File: src/rtl/axi3_apb_bridge_pkg.sv
// Shared types for the AXI3-to-APB bridge: burst/response encodings, bridge
// states and the WRAP length legality helper.
package axi3_apb_bridge_pkg;

  typedef enum logic [1:0] {
    BURST_FIXED = 2'b00,
    BURST_INCR  = 2'b01,
    BURST_WRAP  = 2'b10,
    BURST_RSVD  = 2'b11
  } burst_type_t;

  typedef enum logic [1:0] {
    RESP_OKAY   = 2'b00,
    RESP_EXOKAY = 2'b01,
    RESP_SLVERR = 2'b10,
    RESP_DECERR = 2'b11
  } resp_type_t;

  typedef enum logic [2:0] {
    ST_IDLE,
    ST_WDATA,
    ST_SETUP,
    ST_ACCESS,
    ST_BRESP,
    ST_RDATA
  } bridge_state_t;

  // Largest AxSIZE a 32-bit data path can carry (4 bytes).
  localparam logic [2:0] MAX_SIZE = 3'd2;

  function automatic logic wrap_len_ok(input logic [3:0] len);
    return (len == 4'd1) || (len == 4'd3) || (len == 4'd7) || (len == 4'd15);
  endfunction

endpackage

File: src/rtl/axi3_burst_addr_gen.sv
// Per-beat address and beat counter for one AXI3 burst; computes the next
// beat address for FIXED/INCR/WRAP and flags the final beat.
module axi3_burst_addr_gen
  import axi3_apb_bridge_pkg::*;
#(
  parameter int ADDR_WIDTH = 32
) (
  input  logic                  clk,
  input  logic                  rst_n,
  input  logic                  load,
  input  logic [ADDR_WIDTH-1:0] load_addr,
  input  logic                  advance,
  input  logic [3:0]            len,
  input  logic [2:0]            size,
  input  logic [1:0]            burst,
  output logic [ADDR_WIDTH-1:0] addr,
  output logic [3:0]            beat,
  output logic                  last
);

  logic [ADDR_WIDTH-1:0] bytes;
  logic [ADDR_WIDTH-1:0] incr_addr;
  logic [ADDR_WIDTH-1:0] wrap_mask;
  logic [ADDR_WIDTH-1:0] next_addr;

  // WRAP keeps the bits above the (len+1)*bytes container and wraps the rest.
  always_comb begin
    bytes     = ADDR_WIDTH'(1) << size;
    incr_addr = addr + bytes;
    wrap_mask = ((ADDR_WIDTH'(len) + ADDR_WIDTH'(1)) << size) - ADDR_WIDTH'(1);
    if (burst == BURST_FIXED) begin
      next_addr = addr;
    end else if ((burst == BURST_WRAP) && wrap_len_ok(len)) begin
      next_addr = (addr & ~wrap_mask) | (incr_addr & wrap_mask);
    end else begin
      next_addr = incr_addr;
    end
  end

  always_ff @(posedge clk or negedge rst_n) begin
    if (!rst_n) begin
      addr <= '0;
      beat <= '0;
    end else if (load) begin
      addr <= load_addr;
      beat <= '0;
    end else if (advance) begin
      addr <= next_addr;
      beat <= beat + 4'd1;
    end
  end

  assign last = (beat == len);

endmodule

File: src/rtl/axi3_apb_bridge.sv
// AXI3 slave to APB master bridge: one transaction at a time, each burst beat
// becomes one APB transfer; all AXI and APB outputs are registered.
module axi3_apb_bridge
  import axi3_apb_bridge_pkg::*;
#(
  parameter int ADDR_WIDTH = 32,
  parameter int DATA_WIDTH = 32,
  parameter int ID_WIDTH   = 4
) (
  input  logic                    aclk,
  input  logic                    areset_n,
  input  logic [ID_WIDTH-1:0]     awid,
  input  logic [ADDR_WIDTH-1:0]   awaddr,
  input  logic [3:0]              awlen,
  input  logic [2:0]              awsize,
  input  logic [1:0]              awburst,
  input  logic                    awvalid,
  output logic                    awready,
  input  logic [ID_WIDTH-1:0]     wid,
  input  logic [DATA_WIDTH-1:0]   wdata,
  input  logic [DATA_WIDTH/8-1:0] wstrb,
  input  logic                    wlast,
  input  logic                    wvalid,
  output logic                    wready,
  output logic [ID_WIDTH-1:0]     bid,
  output logic [1:0]              bresp,
  output logic                    bvalid,
  input  logic                    bready,
  input  logic [ID_WIDTH-1:0]     arid,
  input  logic [ADDR_WIDTH-1:0]   araddr,
  input  logic [3:0]              arlen,
  input  logic [2:0]              arsize,
  input  logic [1:0]              arburst,
  input  logic                    arvalid,
  output logic                    arready,
  output logic [ID_WIDTH-1:0]     rid,
  output logic [DATA_WIDTH-1:0]   rdata,
  output logic [1:0]              rresp,
  output logic                    rlast,
  output logic                    rvalid,
  input  logic                    rready,
  output logic [ADDR_WIDTH-1:0]   paddr,
  output logic                    psel,
  output logic                    penable,
  output logic                    pwrite,
  output logic [DATA_WIDTH-1:0]   pwdata,
  input  logic [DATA_WIDTH-1:0]   prdata,
  input  logic                    pready,
  input  logic                    pslverr
);

  bridge_state_t         state;
  logic                  read_pref;
  logic [ID_WIDTH-1:0]   id_q;
  logic [3:0]            len_q;
  logic [2:0]            size_q;
  logic [1:0]            burst_q;
  logic                  is_write;
  logic                  size_bad;
  logic                  err;
  logic                  pick_read;
  logic                  pick_write;
  logic                  gen_load;
  logic                  gen_advance;
  logic [ADDR_WIDTH-1:0] gen_load_addr;
  logic [ADDR_WIDTH-1:0] gen_addr;
  logic [3:0]            gen_beat;
  logic                  gen_last;
  logic                  unused_inputs;

  assign unused_inputs = ^{wid, wstrb, wlast};

  assign pick_read  = arvalid && (!awvalid || read_pref);
  assign pick_write = awvalid && !pick_read;

  // A beat completes at the end of ACCESS, or at the AXI handshake when an
  // oversized beat skips the APB side altogether.
  always_comb begin
    gen_load      = (state == ST_IDLE) && (awvalid || arvalid);
    gen_load_addr = pick_read ? araddr : awaddr;
    gen_advance   = ((state == ST_ACCESS) && pready) ||
                    ((state == ST_WDATA) && size_bad && wvalid && wready) ||
                    ((state == ST_RDATA) && size_bad && rready);
  end

  axi3_burst_addr_gen #(.ADDR_WIDTH(ADDR_WIDTH)) u_addr_gen (
    .clk       (aclk),
    .rst_n     (areset_n),
    .load      (gen_load),
    .load_addr (gen_load_addr),
    .advance   (gen_advance),
    .len       (len_q),
    .size      (size_q),
    .burst     (burst_q),
    .addr      (gen_addr),
    .beat      (gen_beat),
    .last      (gen_last)
  );

  always_ff @(posedge aclk or negedge areset_n) begin
    if (!areset_n) begin
      state     <= ST_IDLE;
      read_pref <= 1'b1;
      id_q      <= '0;
      len_q     <= '0;
      size_q    <= '0;
      burst_q   <= '0;
      is_write  <= 1'b0;
      size_bad  <= 1'b0;
      err       <= 1'b0;
      awready   <= 1'b0;
      arready   <= 1'b0;
      wready    <= 1'b0;
      bvalid    <= 1'b0;
      bid       <= '0;
      bresp     <= '0;
      rvalid    <= 1'b0;
      rid       <= '0;
      rdata     <= '0;
      rresp     <= '0;
      rlast     <= 1'b0;
      psel      <= 1'b0;
      penable   <= 1'b0;
      pwrite    <= 1'b0;
      paddr     <= '0;
      pwdata    <= '0;
    end else begin
      awready <= 1'b0;
      arready <= 1'b0;
      case (state)
        ST_IDLE: begin
          if (awvalid && arvalid) read_pref <= !read_pref;
          if (pick_read) begin
            arready  <= 1'b1;
            id_q     <= arid;
            len_q    <= arlen;
            size_q   <= arsize;
            burst_q  <= arburst;
            is_write <= 1'b0;
            size_bad <= (arsize > MAX_SIZE);
            err      <= (arsize > MAX_SIZE);
            if (arsize > MAX_SIZE) begin
              rvalid <= 1'b1;
              rid    <= arid;
              rdata  <= '0;
              rresp  <= RESP_SLVERR;
              rlast  <= (arlen == 4'd0);
              state  <= ST_RDATA;
            end else begin
              psel    <= 1'b1;
              penable <= 1'b0;
              pwrite  <= 1'b0;
              paddr   <= araddr;
              state   <= ST_SETUP;
            end
          end else if (pick_write) begin
            awready  <= 1'b1;
            id_q     <= awid;
            len_q    <= awlen;
            size_q   <= awsize;
            burst_q  <= awburst;
            is_write <= 1'b1;
            size_bad <= (awsize > MAX_SIZE);
            err      <= (awsize > MAX_SIZE);
            wready   <= 1'b1;
            state    <= ST_WDATA;
          end
        end
        ST_WDATA: begin
          if (wvalid && wready) begin
            if (size_bad) begin
              if (gen_last) begin
                wready <= 1'b0;
                bvalid <= 1'b1;
                bid    <= id_q;
                bresp  <= RESP_SLVERR;
                state  <= ST_BRESP;
              end
            end else begin
              wready  <= 1'b0;
              pwdata  <= wdata;
              psel    <= 1'b1;
              penable <= 1'b0;
              pwrite  <= 1'b1;
              paddr   <= gen_addr;
              state   <= ST_SETUP;
            end
          end
        end
        ST_SETUP: begin
          penable <= 1'b1;
          state   <= ST_ACCESS;
        end
        ST_ACCESS: begin
          if (pready) begin
            psel    <= 1'b0;
            penable <= 1'b0;
            if (is_write) begin
              err <= err || pslverr;
              if (gen_last) begin
                bvalid <= 1'b1;
                bid    <= id_q;
                bresp  <= (err || pslverr) ? RESP_SLVERR : RESP_OKAY;
                state  <= ST_BRESP;
              end else begin
                wready <= 1'b1;
                state  <= ST_WDATA;
              end
            end else begin
              rvalid <= 1'b1;
              rid    <= id_q;
              rdata  <= prdata;
              rresp  <= pslverr ? RESP_SLVERR : RESP_OKAY;
              rlast  <= gen_last;
              state  <= ST_RDATA;
            end
          end
        end
        ST_RDATA: begin
          if (rready) begin
            if (rlast) begin
              rvalid <= 1'b0;
              rlast  <= 1'b0;
              rresp  <= RESP_OKAY;
              state  <= ST_IDLE;
            end else if (size_bad) begin
              rlast <= ((gen_beat + 4'd1) == len_q);
            end else begin
              rvalid  <= 1'b0;
              psel    <= 1'b1;
              penable <= 1'b0;
              pwrite  <= 1'b0;
              paddr   <= gen_addr;
              state   <= ST_SETUP;
            end
          end
        end
        ST_BRESP: begin
          if (bready) begin
            bvalid <= 1'b0;
            bresp  <= RESP_OKAY;
            state  <= ST_IDLE;
          end
        end
        default: state <= ST_IDLE;
      endcase
    end
  end

endmodule

File: config.mk
export PLATFORM = asap7
export DESIGN_NAME = axi3_apb_bridge
export DESIGN_NICKNAME = d
export VERILOG_FILES = /design/src/rtl/axi3_apb_bridge_pkg.sv /design/src/rtl/axi3_burst_addr_gen.sv /design/src/rtl/axi3_apb_bridge.sv
export SDC_FILE = /design/constraint.sdc
export NUM_CORES = 1
export LEC_CHECK = 0
export ABC_AREA = 1
export BUFFER_PORTS_ARGS = -buffer_cell BUFx2_ASAP7_75t_R
export CORE_MARGIN = 2
export CORE_UTILIZATION = 30
export CORNER = BC
export CTS_CLUSTER_DIAMETER = 8
export DETAILED_ROUTE_END_ITERATION = 7
export GPL_TIMING_DRIVEN = 0
export SYNTH_ARGS = -nofsm -noshare
export SYNTH_HDL_FRONTEND = slang
export SYNTH_HIERARCHICAL = 1
export SYNTH_MINIMUM_KEEP_SIZE = 0
export SYNTH_SLANG_ARGS = --single-unit
export TNS_END_PERCENT = 5
File: constraint.sdc
# times in ps, capacitances in fF
create_clock -name aclk -period 500 [get_ports aclk]
set_input_delay 100 -clock aclk [delete_from_list [all_inputs] [get_ports aclk]]
set_output_delay 100 -clock aclk [all_outputs]
set_load 5 [all_outputs]
# Word-level counts from Yosys, hierarchy flattened
# Index checks and enable logic that the tools add are counted.
totals:
  reg_bits: 173
  in_bits: 172
op_classes:
  bitwise_logic: 5
  mux: 132
  n_lt_le_gt_ge: 2
  reduce_logical: 54
  shifts: 2
  addsub: 4
  eq_ne: 35
op_table:
  columns: ["op", "n"]
  rows:
  - ["32-bit 2-to-1 mux", 15]
  - ["32-bit one-hot mux with 3 select lines", 1]
  - ["32-bit bitwise AND", 2]
  - ["32-bit one-hot mux with 2 select lines", 1]
  - ["4-bit 2-to-1 mux", 15]
  - ["1-bit 2-to-1 mux", 55]
  - ["3-bit 2-to-1 mux", 15]
  - ["2-bit inequality test, second input constant", 18]
  - ["7-bit AND reduction", 5]
  - ["2-bit 2-to-1 mux", 17]
  - ["32-bit adder", 1]
  - ["32-bit NOT", 1]
  - ["32-bit bitwise OR", 1]
  - ["1-bit by 3-bit left shift with 32-bit output, first input constant", 1]
  - ["32-bit by 3-bit left shift with 32-bit output", 1]
  - ["32-bit by 1-bit subtractor with 32-bit output, second input constant", 1]
  - ["8-bit AND reduction", 3]
  - ["3-bit one-hot mux with 6 select lines", 1]
  - ["6-bit AND reduction", 3]
  - ["4-bit one-hot mux with 2 select lines", 2]
  - ["1-bit one-hot mux with 3 select lines", 5]
  - ["1-bit logical AND", 12]
  - ["2-bit one-hot mux with 3 select lines", 2]
  - ["3-bit nonzero test", 4]
  - ["30 further kinds", 52]

# Longest topological paths before layout
# Gate-level depths: netlist of the first run.
logic_depth:
  word_depth: 10
  depth_mapped: 16

# Modules after synthesis
# The synthesis of the first run kept the hierarchy.
modules_own_cells:
  columns: ["mod", "cells_each", "seq_area_each_um2", "area_per_inst_um2", "n_inst"]
  rows:
  - ["axi3_apb_bridge", 903, 51.176, 121.349, 1]
  - ["axi3_burst_addr_gen", 497, 13.647, 58.903, 1]

# Worst setup path after synthesis of the first run
# OpenSTA, ideal clock, no wires.
synth_timing:
  path_kind: "input-to-reg"
  start: "input port awvalid"
  end: "register u_addr_gen.addr[27]"
  setup_slack_ps: 143.5
  setup_time_ps: 15.1
  cell_stages: 12
  t_required_ps: 484.9
  arrival_ps: 341.4
  cell_sequence: "INVx1 NAND2x1 NAND2x1 INVx1 BUFx2 INVx1 AND3x1 NOR2x2 INVx2 BUFx2 AOI21x1 AOI21x1"
synth_via:
  word_cells_on_any_way: 10
  classes_between: "eq/ne (1); mux (2); reduce/logical (7)"
synth_lines:
  columns: ["item", "line_no", "rtl"]
  rows:
  - ["start, declared", "axi3_apb_bridge.sv:17", "input logic awvalid,"]
  - ["1-bit logical OR (*)", "axi3_apb_bridge.sv:79", "gen_load = (state == ST_IDLE) && (awvalid || arvalid);"]
  - ["1-bit logical AND (*)", "axi3_apb_bridge.sv:79", null]
  - ["via gen_load", "axi3_apb_bridge.sv:63", "logic gen_load;"]
  - ["2-bit inequality test (no source line) / 2-bit nonzero test (equally long branches)", null, null]
  - ["2-bit AND reduction (no source line)", null, null]
  - ["end signal, assigned", "axi3_burst_addr_gen.sv:45", "addr <= load_addr;"]
  - ["end signal, assigned", "axi3_burst_addr_gen.sv:48", "addr <= next_addr;"]
  - ["end, declared", "axi3_burst_addr_gen.sv:16", "output logic [ADDR_WIDTH-1:0] addr,"]
# The timed path passes the listed nets; every way through them passes the cells marked *.
# A chain may end at the register's enable or synchronous reset.

# Worst setup path in the final report of the first run
layout_timing:
  start: "register state[1]"
  end: "register u_addr_gen.addr[30]"
layout_via:
  word_cells_on_any_way: 17
  classes_between: "eq/ne (4); mux (1); reduce/logical (12)"
layout_lines:
  columns: ["item", "line_no", "rtl"]
  rows:
  - ["start, declared", "axi3_apb_bridge.sv:52", "bridge_state_t state;"]
  - ["start signal, assigned", "axi3_apb_bridge.sv:102", "state <= ST_IDLE;"]
  - ["start signal, assigned", "axi3_apb_bridge.sv:148", "state <= ST_RDATA;"]
  - ["start signal, assigned", "axi3_apb_bridge.sv:154", "state <= ST_SETUP;"]
  - ["3-bit logical NOT (*)", "axi3_apb_bridge.sv:79", null]
  - ["1-bit logical AND (*)", "axi3_apb_bridge.sv:79", null]
  - ["via gen_load", "axi3_apb_bridge.sv:63", null]
  - ["2-bit inequality test (no source line) / 2-bit nonzero test (equally long branches)", null, null]
  - ["2-bit AND reduction (no source line)", null, null]
# Marked as above.

==> results of run 1 <==
-- power breakdown --
part	switching (uW)	leakage (uW)	internal, uW
Clock	267	0.00698	346
Sequential	159	0.0198	872
Combinational	1890	0.0897	1180
-- per-layer routing --
| metal | wire length (um) | global-route usage, % | vias up |
|---|---|---|---|
| M1 | - | - | 5292 |
| M3 | 2480 | 15.2 | 828 |
| M2 | 1910 | 15.8 | 7828 |
| M7 | 0 | 0 | - |
| M5 | 310 | 3.14 | 0 |
| M4 | 516 | 3.46 | 216 |
| M6 | 0 | 0 | 0 |
-- synthesized netlist by cell type, drive strengths merged, types with 2 or more instances --
| cell type | number | area (um2) |
|---|---|---|
| AND2 | 67 | 6.15 |
| AND3 | 65 | 5.69 |
| AND4 | 6 | 0.612 |
| AND5 | 3 | 0.350 |
| AO21 | 148 | 13.0 |
| AO22 | 42 | 5.51 |
| AOI21 | 73 | 8.51 |
| AOI211 | 2 | 0.350 |
| AOI22 | 14 | 2.04 |
| BUF | 76 | 7.09 |
| DFFASRHQN | 171 | 64.8 |
| INV | 241 | 10.9 |
| NAND2 | 157 | 14.4 |
| NAND3 | 49 | 9.17 |
| NOR2 | 93 | 8.60 |
| NOR3 | 7 | 1.25 |
| OA21 | 57 | 5.82 |
| OA211 | 2 | 0.233 |
| OA22 | 6 | 0.875 |
| OAI21 | 71 | 8.28 |
| OAI22 | 2 | 0.292 |
| OR2 | 7 | 0.612 |
| OR4 | 7 | 0.729 |
| TIEHI | 2 | 0.0875 |
| XNOR2 | 3 | 0.481 |
| XOR2 | 23 | 3.73 |
-- per-stage QoR --
stage	worst slack, ps	area (um2)
6_report	96.2	223
5_1_grt	82.8	223
4_1_cts	102	223
3_5_place_dp	75.1	214
3_3_place_gp	61.8	213
2_1_floorplan	143	188
-- kinds of logic (layout without fill, tap and decap cells) --
logic type	Yosys count	count (layout)	share of synthesized area, %
XOR/XNOR	26	26	2.34
AO/OA/AOI/OAI	420	420	25.2
flip-flops	171	171	36.0
buffers and inverters	317	628	9.97
other	3	173	0.0728
AND/OR/NAND/NOR	463	463	26.5
-- critical path, cell delays in order (launching register included) --
cell	delay, ps
DFFASRHQNx1	41
BUFx4f	24
NAND2x2	16
NOR2x1	25
NAND2x1	21
INVx1	18
BUFx2	34
INVx1	27
AND3x1	37
NOR2x2	27
INVx2	33
BUFx2	41
AOI21x1	16
AOI21x1	10
-- cell type report --
type | count | area (um2) | share of cell area (%)
plain buffers | 76 | 7.09 | 3.18
inverters | 241 | 10.9 | 4.89
multi-input cells | 909 | 97.3 | 43.7
flip-flops and latches | 171 | 64.8 | 29.1
tie cells | 173 | 7.57 | 3.40
clock buffers | 18 | 5.54 | 2.49
clock inverters | 14 | 3.18 | 1.43
repair buffers | 279 | 20.9 | 9.38
well taps | 180 | 5.25 | 2.36
-- sequential cells by signal, summed over array words and instances (netlist names), 3 cells and up --
signal           cells
paddr               32
pwdata              32
rdata               32
u_addr_gen/addr     32
bid                  4
id_q                 4
len_q                4
rid                  4
u_addr_gen/beat      4
size_q               3
state                3
-- path summary, 6_finish.rpt --
path | start | endpoint | depth (start not counted)
setup / recovery | state[1] | u_addr_gen/addr[30] | 13
hold / removal | id_q[3] | bid[3] | 1
setup reg to reg | state[1] | u_addr_gen/addr[30] | 13
hold reg to reg | id_q[3] | bid[3] | 1
max in group asynchronous | areset_n | pwdata[10] | 3
min in group asynchronous | areset_n | paddr[24] | 1
==> impl_metrics.ini, run 1 <==
[global_routing]
grt_max_degree = 65
grt_overflow = 0
grt_pass1_wl_um = 7770
gr-usage-all-layers_pct = 7.66
grt_pass1_vias = 13300

[die]
die_h_um = 28.5
fp-row-count = 90
io_pins = 289
dieArea_um2 = 813
die_w_um = 28.5
initial_core_util_pct = 30.4
core_area_um2 = 593

[clock_tree]
cts.sinks = 171
clock_latency_ps = 66
cts_root_buffer = BUFx8
postCtsSetupRepairBufs = 0
holdBufCountCts = 0
clkTransAtPathRegs_ps = 12
ctsResizeCount = 0
cts.path.max_buffers = 2
cts_tree = built
cts-htree-levels = 4
cts_buffers = 17

[critical_path]
path_class = flop to flop
rrSetupSlack_ps = 96
crit_path_start_kind = flop
cp.required_ps = 544
crit_fanout = 12
crit_path_end_kind = flop
crit_arrival_ps = 447

[sta]
setup_violations = 0
period_share_pct = 80.8
worst_pin_slew_ps = 239
slew-limit-headroom_pct = 25.2
post-route-min-period_ps = 404
hold_viol = 0
slew_viol_final = 0
fin_setup_tns_ps = 0
skew_ps = 9.97
whs_ps = 35.6
rsz0062_at_grt = false
fmax_mhz = 2480

[synth]
synth-async-reset-ratio_pct = 100
syn-cell-area_um2 = 180
synth_flop_cell = DFFASRHQNx1
yosys.cell_types.count = 49
syn_inst = 1400
yosysSeqAreaShare_pct = 36.0
ys_warn_count = 33
ys_ff_latch = 171
synth.avg_cell_area_um2 = 0.129

[detailed_routing]
drtPass1Iterations = 4
drc = 0
wirelength_um = 5220
vias_per_cell = 6.87
via_count = 14200
routedWlPerCell_um = 2.53
drtIter0Drc = 247
ant_nets = 0

[placement]
place_congestion = 0.603
place_inst = 2029
io_buffer_count = 277
dp_hpwl_um = 4320

[power]
powerDensity_nw_per_um2 = 21200
ir_drop_mv = 4.58
fin_total_pwr_uw = 4710
cellLeakagePower_uw = 0.116

[cells_and_area]
fin_cells = 2061
final_cell_mix = BUFx2 (330), INVx1 (230), DFFASRHQNx1 (171), TIEHIx1 (171), AO21x1 (147)
layout-drive-gt1-share_pct = 31.5
area_delta_synth_final_pct = 23.4
diodes = 0
nFillCells = 2934
layout_commonest_cell = BUFx2
nets = 2040
fin_util_pct = 37.5

[min_path]
hold_class = flop to flop

[flow_run]
max_cap_violations = 0

[status]
outcome = completed
No activity file was read; power rests on OpenSTA's default activity.
==> run 2, diff against run 1 <==
Clock period 500 ps to 395 ps, I/O delays scaled along.
==> run 2 against run 1 <==
Count of clock-buffer cells in the layout stayed put. Flip-flop and latch count unchanged. Worst hold slack got worse by 9.5 ps. Largest cell class unchanged. Utilization about the same. Critical path type unchanged. Final cell count about the same. Die area is the same.
==> impl_metrics.ini, run 2 (synthesized netlist as in run 1, its figures left out) <==
[status]
outcome = completed

[global_routing]
gr-usage-all-layers_pct = 7.65
grt_overflow = 0
grt_pass1_wl_um = 7770
grt_max_degree = 65
grt_pass1_vias = 13300

[critical_path]
rr_endpoint = u_addr_gen/addr[23]
cp.required_ps = 439
r2r_start = state[1]
crit_start = state[1]
r2r_cells = 12
crit_arrival_ps = 420
crit_path_max_incr_delay_ps = 41
critPathTopFamily = buffers and inverters
crit_slowest_cell = DFFASRHQNx1
cp.buffers_inverters = 5
crit_fanout = 19
path_class = flop to flop
crit_top_cell = INVx1
rrSetupSlack_ps = 19
crit_path_start_kind = flop
path_cells = BUFx4f -> NAND2x2 -> NOR2x1 -> NAND2x1 -> INVx1 -> BUFx2 -> INVx1 -> AND3x1 -> NOR2x2 -> INVx3 -> AOI21x1 -> AOI22x1
crit_path_end_kind = flop

[sta]
whs_ps = 26.1
post-route-min-period_ps = 376
worst_slack_ps = 18.5
setup_violations = 0
fmax_mhz = 2660
slew_viol_final = 0
rsz0062_at_grt = false
skew_ps = 10.7
worst_pin_slew_ps = 236
fin_setup_tns_ps = 0
hold_viol = 0
slew-limit-headroom_pct = 26.4
period_share_pct = 95.3

[cells_and_area]
layout-drive-gt1-share_pct = 31.5
nFillCells = 2932
area_delta_synth_final_pct = 23.4
layout_commonest_cell = BUFx2
final_cell_mix = BUFx2 (329), INVx1 (230), DFFASRHQNx1 (171), TIEHIx1 (171), AO21x1 (147)
design_area_um2 = 222
nets = 2039
diodes = 0
fin_cells = 2060

[clock_tree]
cts.sinks = 171
cts_root_buffer = BUFx8
postCtsSetupRepairBufs = 0
clkTransAtPathRegs_ps = 12
cts_tree = built
cts.path.max_buffers = 2
clock_latency_ps = 67
cts-htree-levels = 4
cts_buffers = 17

[detailed_routing]
via_count = 14100
m3_length_um = 2490
wirelength_um = 5220
drtPass1Iterations = 4
drc = 0
ant_nets = 0
routedWlPerCell_um = 2.53
vias_per_cell = 6.86
m4WireLength_um = 521
drtIter0Drc = 221
m2_length_um = 1910

[min_path]
hold_class = primary input to async pin

[placement]
dpl_worst_slack_ps = -8.90
place_congestion = 0.603
dp_hpwl_um = 4320
place_area_um2 = 214
place_inst = 2029
io_buffer_count = 277

[die]
initial_core_util_pct = 30.4
die_w_um = 28.5
dieArea_um2 = 813
fp-row-count = 90
die_h_um = 28.5
core_area_um2 = 593
io_pins = 289

[power]
powerDensity_nw_per_um2 = 26800
cellLeakagePower_uw = 0.116
ir_drop_mv = 5.82

[flow_run]
max_cap_violations = 0
[run 2: changes by cell type in the layout (fill, tap and decap cells not counted)]
cell / before / now
BUFx2: 330 / 329
INVx2: 6 / 5
INVx3: 4 / 5
[run 2: through the flow]
step	total power [uW]	utilization, %
global placement	5190	35.9
global route	6180	37.5
detailed placement	5210	36.0
floorplan	4530	-
finish	5970	37.5
CTS	5990	37.5
[run 2: worst max-delay path by stage]
| stage | slack (ps) | to | depth (start not counted) |
|---|---|---|---|
| final | 19 | u_addr_gen/addr[23] | 12 |
| after global placement | -22 | read_pref | 1 |
| after CTS | 12 | u_addr_gen/addr[23] | 12 |
| after global routing | 7 | u_addr_gen/addr[26] | 12 |
| after detailed placement | -9 | u_addr_gen/addr[30] | 13 |
| after floorplan | 58 | u_addr_gen/addr[27] | 16 |
[run 2: final cells by class]
cell class | instances | area, um2 | share of cell area (%)
Inverter | 241 | 10.9 | 4.90
Multi-Input combinational cell | 909 | 97.3 | 43.8
Sequential cell | 171 | 64.8 | 29.1
Tap cell | 180 | 5.25 | 2.36
Clock inverter | 14 | 3.18 | 1.43
Timing Repair Buffer | 279 | 20.9 | 9.38
Clock buffer | 18 | 5.54 | 2.49
Tie cell | 173 | 7.57 | 3.40
Buffer | 75 | 7.01 | 3.15
[run 2: routing by layer]
metal	track usage [%]	part of all wire (%)	vias up
M1	-	-	5290
M2	15.8	36	7777
M3	15.2	48	842
M4	3.46	10	220
M5	3.14	5.9	0
M6	0	0	0
M7	0	0	-
[run 2: timing repair]
item,in CTS,in global routing
hold buffers,0,0
resized for setup,0,1
setup endpoints to repair,2,10
[run 2: power by group]
part	internal [uW]	switching, uW	total, uW
clock network	438	338	777
registers	1100	201	1310
logic	1500	2390	3890
